File: config.mk
export PLATFORM = asap7
export DESIGN_NAME = memory_sequencer
export DESIGN_NICKNAME = d
export VERILOG_FILES = /design/src/rtl/memory_sequencer_pkg.sv /design/src/rtl/memory_pattern_store.sv /design/src/rtl/memory_sequencer.sv
export SDC_FILE = /design/constraint.sdc
export NUM_CORES = 1
export LEC_CHECK = 0
export BUFFER_PORTS_ARGS = -buffer_cell BUFx4_ASAP7_75t_R
export CAP_MARGIN = 20
export CORE_MARGIN = 1
export CORE_UTILIZATION = 36
export CORNER = WC
export DETAILED_ROUTE_END_ITERATION = 8
export GPL_ROUTABILITY_DRIVEN = 0
export PLACE_DENSITY = 0.63
export RECOVER_POWER = 25
export SETUP_SLACK_MARGIN = 15.0
export SYNTH_ARGS = -nofsm -noshare
export SYNTH_HDL_FRONTEND = slang
export SYNTH_HIERARCHICAL = 1
export SYNTH_MINIMUM_KEEP_SIZE = 0
export SYNTH_SLANG_ARGS = --single-unit
File: constraint.sdc
# times in ps, capacitances in fF
create_clock -name clock -period 810 [get_ports clock]
set_clock_uncertainty 20 [all_clocks]
set_input_delay 121.5 -clock clock [delete_from_list [all_inputs] [get_ports clock]]
set_output_delay 121.5 -clock clock [all_outputs]
set_load 2 [all_outputs]
File: src/rtl/memory_sequencer_pkg.sv
// Shared definitions for the memory game sequencer: state encoding, symbol
// width, LED count and the symbol-to-LED decode.
package memory_sequencer_pkg;

    localparam int SYM_W    = 2;
    localparam int NUM_LEDS = 4;

    localparam logic [2:0] S_IDLE     = 3'd0;
    localparam logic [2:0] S_ADD      = 3'd1;
    localparam logic [2:0] S_SHOW_ON  = 3'd2;
    localparam logic [2:0] S_SHOW_OFF = 3'd3;
    localparam logic [2:0] S_INPUT    = 3'd4;
    localparam logic [2:0] S_WIN      = 3'd5;
    localparam logic [2:0] S_LOSE     = 3'd6;

    typedef enum logic [2:0] {
        ST_IDLE     = S_IDLE,
        ST_ADD      = S_ADD,
        ST_SHOW_ON  = S_SHOW_ON,
        ST_SHOW_OFF = S_SHOW_OFF,
        ST_INPUT    = S_INPUT,
        ST_WIN      = S_WIN,
        ST_LOSE     = S_LOSE
    } state_t;

    function automatic logic [NUM_LEDS-1:0] sym_to_led(input logic [SYM_W-1:0] sym);
        return NUM_LEDS'(1) << sym;
    endfunction

endpackage

File: src/rtl/memory_pattern_store.sv
// Pattern register file: synchronous write, asynchronous read, cleared by resetn.
import memory_sequencer_pkg::*;

module memory_pattern_store #(
    parameter int DEPTH  = 16,
    parameter int ADDR_W = 5
) (
    input  logic              clock,
    input  logic              resetn,
    input  logic              we,
    input  logic [ADDR_W-1:0] waddr,
    input  logic [SYM_W-1:0]  wdata,
    input  logic [ADDR_W-1:0] raddr,
    output logic [SYM_W-1:0]  rdata
);

    localparam int AW = (DEPTH > 1) ? $clog2(DEPTH) : 1;

    logic [SYM_W-1:0] mem [DEPTH];

    always_ff @(posedge clock or negedge resetn) begin
        if (!resetn) begin
            for (int i = 0; i < DEPTH; i++) mem[i] <= '0;
        end else if (we && (waddr < ADDR_W'(DEPTH))) begin
            mem[waddr[AW-1:0]] <= wdata;
        end
    end

    // Addresses past the end read as symbol 0 rather than aliasing.
    always_comb begin
        rdata = '0;
        if (raddr < ADDR_W'(DEPTH)) rdata = mem[raddr[AW-1:0]];
    end

endmodule

File: src/rtl/memory_sequencer.sv
// Memory game controller: grows a random symbol pattern, plays it back on
// one-hot LEDs and checks the player's button presses against it.
import memory_sequencer_pkg::*;

module memory_sequencer #(
    parameter int MAX_LEN       = 16,
    parameter int ON_TICKS      = 3,
    parameter int OFF_TICKS     = 1,
    parameter int TIMEOUT_TICKS = 20,
    localparam int LVL_W        = $clog2(MAX_LEN + 1)
) (
    input  logic                clock,
    input  logic                resetn,
    input  logic                tick,
    input  logic                start,
    input  logic [9:0]          rand_word,
    input  logic                btn_valid,
    input  logic [SYM_W-1:0]    btn_code,
    output logic [NUM_LEDS-1:0] led,
    output logic [LVL_W-1:0]    level,
    output logic                awaiting_input,
    output logic                win,
    output logic                lose,
    output logic [2:0]          state_dbg
);

    localparam int CNT_MAX_A = (ON_TICKS > OFF_TICKS) ? ON_TICKS : OFF_TICKS;
    localparam int CNT_MAX   = (TIMEOUT_TICKS > CNT_MAX_A) ? TIMEOUT_TICKS : CNT_MAX_A;
    localparam int CNT_W     = $clog2(CNT_MAX + 1);

    state_t           state_q, state_d;
    logic [LVL_W-1:0] level_q, level_d;
    logic [LVL_W-1:0] idx_q, idx_d;
    logic [CNT_W-1:0] cnt_q, cnt_d;

    logic             mem_we;
    logic [SYM_W-1:0] mem_rdata;
    logic             last_idx;

    memory_pattern_store #(
        .DEPTH  (MAX_LEN),
        .ADDR_W (LVL_W)
    ) u_store (
        .clock  (clock),
        .resetn (resetn),
        .we     (mem_we),
        .waddr  (level_q),
        .wdata  (rand_word[SYM_W-1:0]),
        .raddr  (idx_q),
        .rdata  (mem_rdata)
    );

    always_ff @(posedge clock or negedge resetn) begin
        if (!resetn) begin
            state_q <= ST_IDLE;
            level_q <= '0;
            idx_q   <= '0;
            cnt_q   <= '0;
        end else begin
            state_q <= state_d;
            level_q <= level_d;
            idx_q   <= idx_d;
            cnt_q   <= cnt_d;
        end
    end

    assign last_idx = (idx_q == level_q - LVL_W'(1));

    always_comb begin
        state_d = state_q;
        level_d = level_q;
        idx_d   = idx_q;
        cnt_d   = cnt_q;
        mem_we  = 1'b0;

        unique case (state_q)
            ST_IDLE, ST_WIN, ST_LOSE: begin
                if (start) begin
                    state_d = ST_ADD;
                    level_d = '0;
                end
            end

            // Ticks arriving here are intentionally dropped.
            ST_ADD: begin
                mem_we  = 1'b1;
                if (level_q < LVL_W'(MAX_LEN)) level_d = level_q + LVL_W'(1);
                idx_d   = '0;
                cnt_d   = '0;
                state_d = ST_SHOW_ON;
            end

            ST_SHOW_ON: begin
                if (tick) begin
                    if (cnt_q >= CNT_W'(ON_TICKS - 1)) begin
                        cnt_d   = '0;
                        state_d = ST_SHOW_OFF;
                    end else begin
                        cnt_d = cnt_q + CNT_W'(1);
                    end
                end
            end

            ST_SHOW_OFF: begin
                if (tick) begin
                    if (cnt_q >= CNT_W'(OFF_TICKS - 1)) begin
                        cnt_d = '0;
                        if (last_idx) begin
                            idx_d   = '0;
                            state_d = ST_INPUT;
                        end else begin
                            idx_d   = idx_q + LVL_W'(1);
                            state_d = ST_SHOW_ON;
                        end
                    end else begin
                        cnt_d = cnt_q + CNT_W'(1);
                    end
                end
            end

            // A press takes priority over a timeout expiring in the same cycle.
            ST_INPUT: begin
                if (btn_valid) begin
                    if (btn_code != mem_rdata) begin
                        state_d = ST_LOSE;
                    end else if (!last_idx) begin
                        idx_d = idx_q + LVL_W'(1);
                        cnt_d = '0;
                    end else if (level_q == LVL_W'(MAX_LEN)) begin
                        state_d = ST_WIN;
                    end else begin
                        state_d = ST_ADD;
                    end
                end else if (tick) begin
                    if (cnt_q >= CNT_W'(TIMEOUT_TICKS - 1)) begin
                        cnt_d   = '0;
                        state_d = ST_LOSE;
                    end else begin
                        cnt_d = cnt_q + CNT_W'(1);
                    end
                end
            end

            default: state_d = ST_IDLE;
        endcase
    end

    always_comb begin
        led            = (state_q == ST_SHOW_ON) ? sym_to_led(mem_rdata) : '0;
        level          = level_q;
        awaiting_input = (state_q == ST_INPUT);
        win            = (state_q == ST_WIN);
        lose           = (state_q == ST_LOSE);
        state_dbg      = state_q;
    end

endmodule

Word level (Yosys, flattened, before mapping)
Index checks and enable logic that the tools add are counted.
- flip-flop bits (word level): 50
- input bits: 17
- output and inout port bits: 15
- word-level logic and storage cells: 106
- add/sub/neg operators: 4
- order comparisons: 7
- equality and inequality tests: 22
- shift-type cells: 1
- mux-type cells: 39
- bitwise gates (word level): 2
- reduce and logical (&&, ||, !) cells: 11
- operator list (cell ; number):
    2-to-1 mux 5 bit ; 15
    2-to-1 mux 3 bit ; 11
    bitwise mux 32 bit ; 1
    one-hot mux 5 bit (4 select lines) ; 1
    != test 2 bit, second input constant ; 8
    adder 5 x 1 -> 5 bit, second input constant ; 3
    greater-or-equal comparator 5 bit, second input constant ; 3
    one-hot mux 3 bit (5 select lines) ; 1
    one-hot mux 5 bit (3 select lines) ; 1
    less-than comparator 5 bit, second input constant ; 2
    inverter 4 -> 5 bit ; 2
    one-hot mux 5 bit (2 select lines) ; 1
    equality test 3 bit, second input constant ; 3
    != test 3 bit, second input constant ; 3
    binary-select mux 2 bit (select 4 bit) ; 1
    demux 2 bit (select 4 bit) ; 1
    2-to-1 mux 2 bit ; 4
    AND reduction 7 bit ; 1
    equality test 3 x 2 -> 1 bit, second input constant ; 2
    AND reduction 6 bit ; 1
    equality test 5 bit ; 1
    equality test 5 bit, second input constant ; 1
    greater-or-equal comparator 5 x 2 -> 1 bit, second input constant ; 1
    less-than comparator 5 x 1 -> 1 bit, second input constant ; 1
    other kinds (16) ; 17

Longest topological paths before layout
Gate-level depths: netlist (run 1).
- depth after elaboration: 9
- mapped depth: 13
- depth with buffers taken out: 12

Hierarchy
The synthesis (run 1) kept the hierarchy.
- by module, submodules not included (module ; times used ; cells an instance ; area an instance (um^2) ; sequential area each (um^2)):
    memory_pattern_store ; 1 ; 184 ; 25.763 ; 12.131
    memory_sequencer ; 1 ; 184 ; 23.182 ; 6.823

Worst setup path after synthesis (run 1)
OpenSTA, ideal clock, no wires.
- kind: reg2reg
- start point: register idx_q[0]
- end point: register idx_q[2]
- setup time: 13.1 ps
- arrival: 715.0 ps
- data required time: 776.9 ps
- path slack: 62.0 ps
- cell stages (with the launch flop): 14
- buffers on the path: 1
- period minus slack after synthesis: 748.0 ps
- path through: DFFASRHQNx1 > INVx1 > INVx3 > BUFx3 > AO21x1 > AO22x1 > OR4x1 > NAND2x1 > XNOR2x2 > AND2x2 > OR3x1 > OA21x2 > OA211x2 > AO221x1
- cells in the longest elaborated chain, start to end: 8
- elaborated cells between the ends (all ways): 18
- classes of those cells: add/sub (1); order compare (1); eq/ne (4); mux (10); bitwise (1); reduce/logical (1)
- RTL lines (what ; RTL line ; source):
    from (decl) ; memory_sequencer.sv:33 ; logic [LVL_W-1:0] idx_q, idx_d;
    from (signal assigned) ; memory_sequencer.sv:62 ; idx_q <= idx_d;
    inverter 4 -> 5 bit (not written as such) ; memory_pattern_store.sv:32 ; if (raddr < ADDR_W'(DEPTH)) rdata = mem[raddr[AW-1:0]];
    binary-select mux 2 bit (select 4 bit) ; memory_pattern_store.sv:32 ;
    2-to-1 mux 2 bit (not written as such) (2 in a row) ; memory_pattern_store.sv:32 ;
    2-to-1 mux 2 bit * ; memory_pattern_store.sv:32 ;
    via mem_rdata[1] ; memory_sequencer.sv:37 ; logic [SYM_W-1:0] mem_rdata;
    != test 2 bit * ; memory_sequencer.sv:124 ; if (btn_code != mem_rdata) begin
    != test 2 bit (no line) * ; n/a ;
    AND reduction 5 bit (no line) * ; n/a ;
Mark *: on every way through the listed nets, which the timed path passes. The rest lies on a longest branch. The select of a mux whose other input is x is not followed.
A chain may end at the register's enable or synchronous reset.

Final worst setup path (run 1)
Same ends and word-level chain as after synthesis.

==> run metrics, run 1 <==
outcome=complete, but fails checks; setup TNS=0 ps; R2R Setup Slk=approximately 53 ps; most numerous cell in the Yosys netlist=DFFASRHQNx1; Post-Syn Area=48.95 um^2; GR Util M4=0.01567; largest cells by area after synthesis=DFFASRHQNx1 (39%), AO21x1 (7.9%), OA21x2 (5.6%); routed len/inst=approximately 1.9 um; share of layout cells above drive strength 1=0.2761; leading area contributor after synthesis=DFFASRHQNx1; Initial Utilization=0.3718; register area share after synthesis=0.3873; cell breakdown of the critical path=INVx1 > BUFx3 > INVx3 > AO21x1 > AO22x1 > OR4x1 > NAND2x1 > XNOR2x2 > AND2x2 > OR3x1 > OA21x2 > OA211x2 > AO221x1; static leakage=573.3 nW; Adder-Cell Fraction of Synth Area=0; core area=approximately 130 um^2; I/O pins=32; Warnings, synthesis=33; post-synthesis cell type count=38; Finish-stage setup viols=0; Crit-path slowest cell=DFFASRHQNx1; 1st-iter DRT viols=79; Cells after Synth=368; Slew HR=-0.08477; Max clock buf depth=2; WL final=around 970 um; WL M2=a little over 400 um; M2 Usage GRT=0.1555; VDD IR max=roughly 1800 uV; Total GRT Usage=0.06582; max incr delay on CP=approximately 100 ps; finished layout cell area=54.94 um^2; post-synthesis simple-gate area fraction=0.2687; vias in the first global route=about 3300; Worst Setup SP=idx_q[0]; failing checks=slew limit; part of the cycle the worst path needs=0.9344; clock sink total=50; die area=between 150 and 200 um^2; drc violations=0; Slew @ Worst Pin=347.1 ps; Root Buffer=BUFx4; Final Util=0.4173; 1st-pass router iterations=6; routed wl M4=70 um; post-cts resize count=0; I/O Buffers=23; worst reg2reg endpoint=idx_q[2]; Synth Area per Inst=0.1330 um^2; Placed Area=54.21 um^2; largest family of logic cells by synthesized area=simple AND/OR/NAND/NOR gates; RSZ-0062 raised after global routing=false; Compound-Gate Fraction of Synth Area=0.2362; clock slew at reported path FFs=42 ps; commonest cells in the netlist=DFFASRHQNx1 (50), AO21x1 (44), INVx1 (33), AND2x2 (29), NAND2x1 (29); DP Wirelength=between 600 and 700 um; ys flop type=DFFASRHQNx1; Worst Hold Launch=start; chip height=13.66 um; crit end category=register; #FFs+latches synth=50; GRT busiest layer=M2; top cell type's share of synthesized area=0.3873; area grow syn2layout=12.24%; site row count=42; critical path launch point type=register; maximum clock rate=1.321 GHz; Setup Buffers After CTS=0; minimum clock period=756.9 ps; GR M3 Demand/Resource=0.1385; PnR Total Power=0.2889 mW; Fin. Hold Viols=0; MaxCap Viol Count=0; Vias/cell=approximately 7; grt ovf=0; ANT nets after route=0; M3 WL=483 um; Critical Path RT=870 ps; first-pass GRT wire length=1.579 mm; Final Max Tran Viols=51; H-tree levels=2; worst r2r src=idx_q[0]; CTS Buf Count=5; worst skew pair latency=84 ps; Worst Setup EP=idx_q[2]; routed vias=3607; diode count=0; FF-to-FF path depth=13; ratio of total power to cell area=between 5000 and 6000 nW/um^2; Layout Nets=448; WP data arrival=roughly 800 ps; die width=13.66 um; Worst Setup Path Type=register to register; Hold Path Class=input port to register; largest net degree at the start of global routing=51; Post-synth ARST share=1.000; xor/xnor share of the synthesized area=0.03366; largest fanout on the critical path=20; Hold-fix buffers, CTS=0; CTS tree=done
power by group:
group | switching (mW) | total [mW] | internal, mW | leakage (nW)
registers | 0.0154 | 0.0736 | 0.0581 | 98.6
logic | 0.0900 | 0.185 | 0.0947 | 462
clock network | 0.0176 | 0.0301 | 0.0124 | 12.6
area by class of cell:
type                            count  area (um^2)
Fill cell                         686        76.72
Tap cell                           84        2.449
Timing Repair Buffer               25        2.479
Tie cell                           50        2.187
Multi-Input combinational cell    262        26.36
Sequential cell                    50        18.95
Clock inverter                      1      0.07290
Inverter                           37        1.750
Clock buffer                        6       0.6853
metal layers:
metal | vias to the layer above | part of all wire
M1 | 1344 | -
M2 | 2074 | 0.42
M3 | 176 | 0.50
M4 | 13 | 0.072
M5 | 0 | 0.0093
M6 | 0 | 0
M7 | - | 0
cells by family after synthesis:
logic type | after synthesis
compound gates | 110
flops | 50
buf+inv | 54
other cells | 2
simple gates | 142
xor+xnor | 10
worst max-delay path, delay by kind of cell (launching register included):
kind | cells | cell delay [ps]
buf+inv | 3 | 128
xor+xnor | 1 | 66
flops | 1 | 100
compound gates | 5 | 236
simple gates | 4 | 195
how the worst min path moves through the flow:
stage                              end  depth (start not counted)  slack [ps]
after global placement        cnt_q[3]                          1          73
after detailed placement      cnt_q[4]                          1          75
after floorplan               cnt_q[3]                          1          68
after CTS                 state_dbg[0]                          1          49
final                         level[4]                          3          62
after global routing          level[4]                          3          59
sequential cells by signal, indices dropped and copies added (netlist names):
| name | count |
|---|---|
| idx_q | 5 |
| u_store/mem | 32 |
| cnt_q | 5 |
| state_dbg | 3 |
| level | 5 |
placed cells by master, fill, tap and decap left out, types with 4 or more instances in the layout:
| master | instances |
|---|---|
| DFFASRHQNx1 | 50 |
| TIEHIx1 | 50 |
| AO21x1 | 44 |
| INVx1 | 33 |
| NAND2x1 | 29 |
| AND2x2 | 29 |
| OA21x2 | 27 |
| BUFx4 | 27 |
| NOR2x1 | 25 |
| AND3x1 | 20 |
| OR3x1 | 13 |
| OA211x2 | 13 |
| OR4x1 | 8 |
| AO22x1 | 8 |
| AND4x1 | 5 |
| XNOR2x2 | 5 |
| AO221x1 | 5 |
| OAI22x1 | 4 |
per-stage QoR:
step	std cells	hold slack, ps	worst slack, ps
after global routing	515	58.71	31.49
after global placement	508	73.28	61.33
after detailed placement	508	75.14	60.30
after floorplan	416	67.82	61.97
final	515	62.48	53.14
after CTS	515	48.82	57.97
(Power assumes the default switching activity.)
==> inputs of run 2 (changes only) <==
- ABC_AREA: unset -> 1
- PLACE_DENSITY: 0.63 -> 0.62
==> run 2 against run 1 <==
Net effect:
- the run still ends with slew limit unresolved
- combinational power grew 9.7%
- cell area is 16% higher
- routed wire length is 17% higher
- non-clock buffer count is 2 higher
- power grew 11%
- largest cell class unchanged
==> run metrics, run 2 <==
Post-synth ARST share=1.000 (unchanged); largest register by flop count=u_store/mem; most frequent cells in the layout=NAND2x1 (82), DFFASRHQNx1 (50), TIEHIx1 (50), INVx1 (45), AOI21x1 (45); Fin. Hold Viols=0 (unchanged); drc violations=0 (unchanged); routed wl M4=62 um (-11%); setup TNS=0 ps (unchanged); Top delay family on crit path=buffers and inverters; Setup Buffers After CTS=0 (unchanged); Cells after Synth=456 (+24%); ratio of total power to cell area=5019 nW/um^2 (-4.6%); die width=14.66 um (+7.3%); Warnings, synthesis=33 (unchanged); 1st-pass router iterations=3 (-3); top cell type's share of synthesized area=0.3285 (-0.05872); commonest non-fill, non-tap cell in the layout=NAND2x1; I/O Buffers=23 (unchanged); minimum clock period=758.7 ps (+1.819 ps); routed len/inst=1.851 um (-1.4%); Slew @ Worst Pin=369.6 ps (+22.43 ps); WL final=1.129 mm (+17%); Max clock buf depth=2 (unchanged); failing checks=slew limit; M3 WL=574 um (+19%); Placed Area=63.18 um^2 (+17%); Hold Path Class=register to register; Layout Nets=534 (+19%); clock slew at reported path FFs=49 ps (+7 ps); grt ovf=0 (unchanged); ys flop type=DFFASRHQNx1; first-pass GRT wire length=1.821 mm (+15%); core area=156.3 um^2 (+19%); part of the cycle the worst path needs=0.9366 (+0.002246); max incr delay on CP=125 ps (+25 ps); die area=214.9 um^2 (+15%); chip height=14.66 um (+7.3%); most frequent CP cell=AOI21x1; commonest cells in the netlist=NAND2x1 (82), DFFASRHQNx1 (50), INVx1 (46), AOI21x1 (45), AO21x1 (37); ANT nets after route=0 (unchanged); CTS tree=done; finished layout cell area=63.92 um^2 (+16%); Vias/cell=6.698 (-4.4%); Finish-stage setup viols=0 (unchanged); largest cells by area after synthesis=DFFASRHQNx1 (33%), NAND2x1 (12%), AOI21x1 (9.1%); I/O pins=32 (unchanged); clock sink total=50 (unchanged); static leakage=656.0 nW (+14%); area grow syn2layout=10.79%; Final Max Tran Viols=51 (unchanged); site row count=46 (+9.5%); FILL cells=806 (+17%); DP Wirelength=848.2 um (+23%); max reg flops=32 (unchanged); routed vias=4086 (+13%); #FFs+latches synth=50 (unchanged); VDD IR max=1182 uV (-33%); PnR Total Power=0.3208 mW (+11%); most numerous cell in the Yosys netlist=NAND2x1; R2R Setup Slk=101 ps (+48 ps); critical path launch point type=register; Crit-path slowest cell=DFFASRHQNx1; WL M2=473 um (+17%); Post-Syn Area=57.69 um^2 (+18%); crit end category=primary output; Initial Utilization=0.3692 (-0.002569); Worst Setup Path Type=register to primary output; Slew HR=-0.1549 (-0.07008); diode count=0 (unchanged); outcome=complete, but fails checks; largest fanout on the critical path=18 (-10%); vias in the first global route=3745 (+14%); Root Buffer=BUFx4; worst skew pair latency=90 ps (+5 ps); Total GRT Usage=0.06650 (+0.0006800); MaxCap Viol Count=0 (unchanged); Synth Area per Inst=0.1265 um^2 (-4.9%); register area share after synthesis=0.3285 (-0.05872); 1st-iter DRT viols=90 (+14%); Hold-fix buffers, CTS=0 (unchanged); Critical Path RT=669 ps (-202 ps); CTS Buf Count=5 (unchanged); post-synthesis cell type count=32 (-16%); share of layout cells above drive strength 1=0.1718 (-0.1043); H-tree levels=2 (unchanged); post-cts resize count=0 (unchanged); leading area contributor after synthesis=DFFASRHQNx1; WP data arrival=617 ps (-200 ps); cell breakdown of the critical path=INVx1 > BUFx3 > AOI21x1 > AOI21x1 > OAI21x1 > NAND2x1 > AOI21x1 > INVx1 > AND3x1 > BUFx4; maximum clock rate=1.318 GHz (-0.24%); largest net degree at the start of global routing=51 (unchanged); CP bufs+invs=4 (+1); RSZ-0062 raised after global routing=false
## run 2: cell types whose count changed in the layout (fill, tap and decap cells not counted), moves of 17 or more
cell / before / now
AOI21x1: 3 / 45
AND2x2: 29 / 12
OR4x1: 8 / 28
NAND2x1: 29 / 82
OAI21x1: 3 / 30
OA21x2: 27 / 2
## run 2: final timing paths
| kind | start | to | cells after the start |
|---|---|---|---|
| worst max-delay path | idx_q[0] | led[1] | 10 |
| worst min-delay path | u_store/mem[14] | u_store/mem[14] | 2 |
| worst max register to register | idx_q[0] | cnt_q[0] | 13 |
| worst min register to register | u_store/mem[14] | u_store/mem[14] | 2 |
| max in group asynchronous | resetn | level[4] | 1 |
| min in group asynchronous | resetn | u_store/mem[4] | 1 |
## run 2: metrics by stage
| step | hold WS [ps] | cells | worst slack, ps | utilization |
|---|---|---|---|---|
| floorplan | 73.25 | 504 | 172.4 | - |
| global route | 84.70 | 610 | 26.47 | 0.4090 |
| CTS | 46.72 | 610 | 34.50 | 0.4091 |
| finish | 79.91 | 610 | 51.32 | 0.4090 |
| detailed placement | 79.19 | 602 | 86.07 | 0.4043 |
| global placement | 78.93 | 602 | 89.09 | 0.4043 |
## run 2: worst reg2reg max path: stages, from the launching register on
cell	delay (ps)
DFFASRHQNx1	125
INVx1	70
BUFx3	83
AOI21x1	38
AOI21x1	26
OAI21x1	26
NAND2x1	25
AOI21x1	30
XNOR2x2	54
AND2x6	38
OAI21x1	30
AOI21x1	55
NAND2x1	37
NAND2x2	25
## run 2: cells by family (layout without fill, tap and decap cells)
logic type / count (synthesis) / after routing / share of synthesized area
and+or+nand+nor: 202 / 202 / 0.3485
AOI/OAI and AO/OA: 117 / 117 / 0.2176
buffers and inverters: 76 / 90 / 0.07885
DFF: 50 / 50 / 0.3285
xor gates and xnor gates: 9 / 9 / 0.02502
other: 2 / 50 / 0.001516
## run 2: routing by layer
| metal | part of all wire | up-vias | track usage |
|---|---|---|---|
| M4 | 0.055 | 19 | 0.01563 |
| M6 | 0 | 0 | 0 |
| M5 | 0.016 | 0 | 0.01280 |
| M7 | 0 | - | 0 |
| M3 | 0.51 | 166 | 0.1343 |
| M1 | - | 1578 | - |
| M2 | 0.42 | 2323 | 0.1600 |
## run 2: final cells by class
type | instances | area [um^2] | share of cell area
inverters | 55 | 2.595 | 0.04060
tie cells | 50 | 2.187 | 0.03422
well taps | 92 | 2.683 | 0.04197
flip-flops and latches | 50 | 18.95 | 0.2965
repair buffers | 27 | 2.639 | 0.04129
clock buffers | 5 | 0.5103 | 0.007984
clock inverters | 3 | 0.2479 | 0.003878
multi-input cells | 328 | 34.10 | 0.5335
## run 2: power by group
| part | internal, mW | leakage (nW) | switching [mW] |
|---|---|---|---|
| clock | 0.0103 | 12.1 | 0.0205 |
| combinational | 0.0755 | 516 | 0.127 |
| sequential | 0.0713 | 128 | 0.0151 |
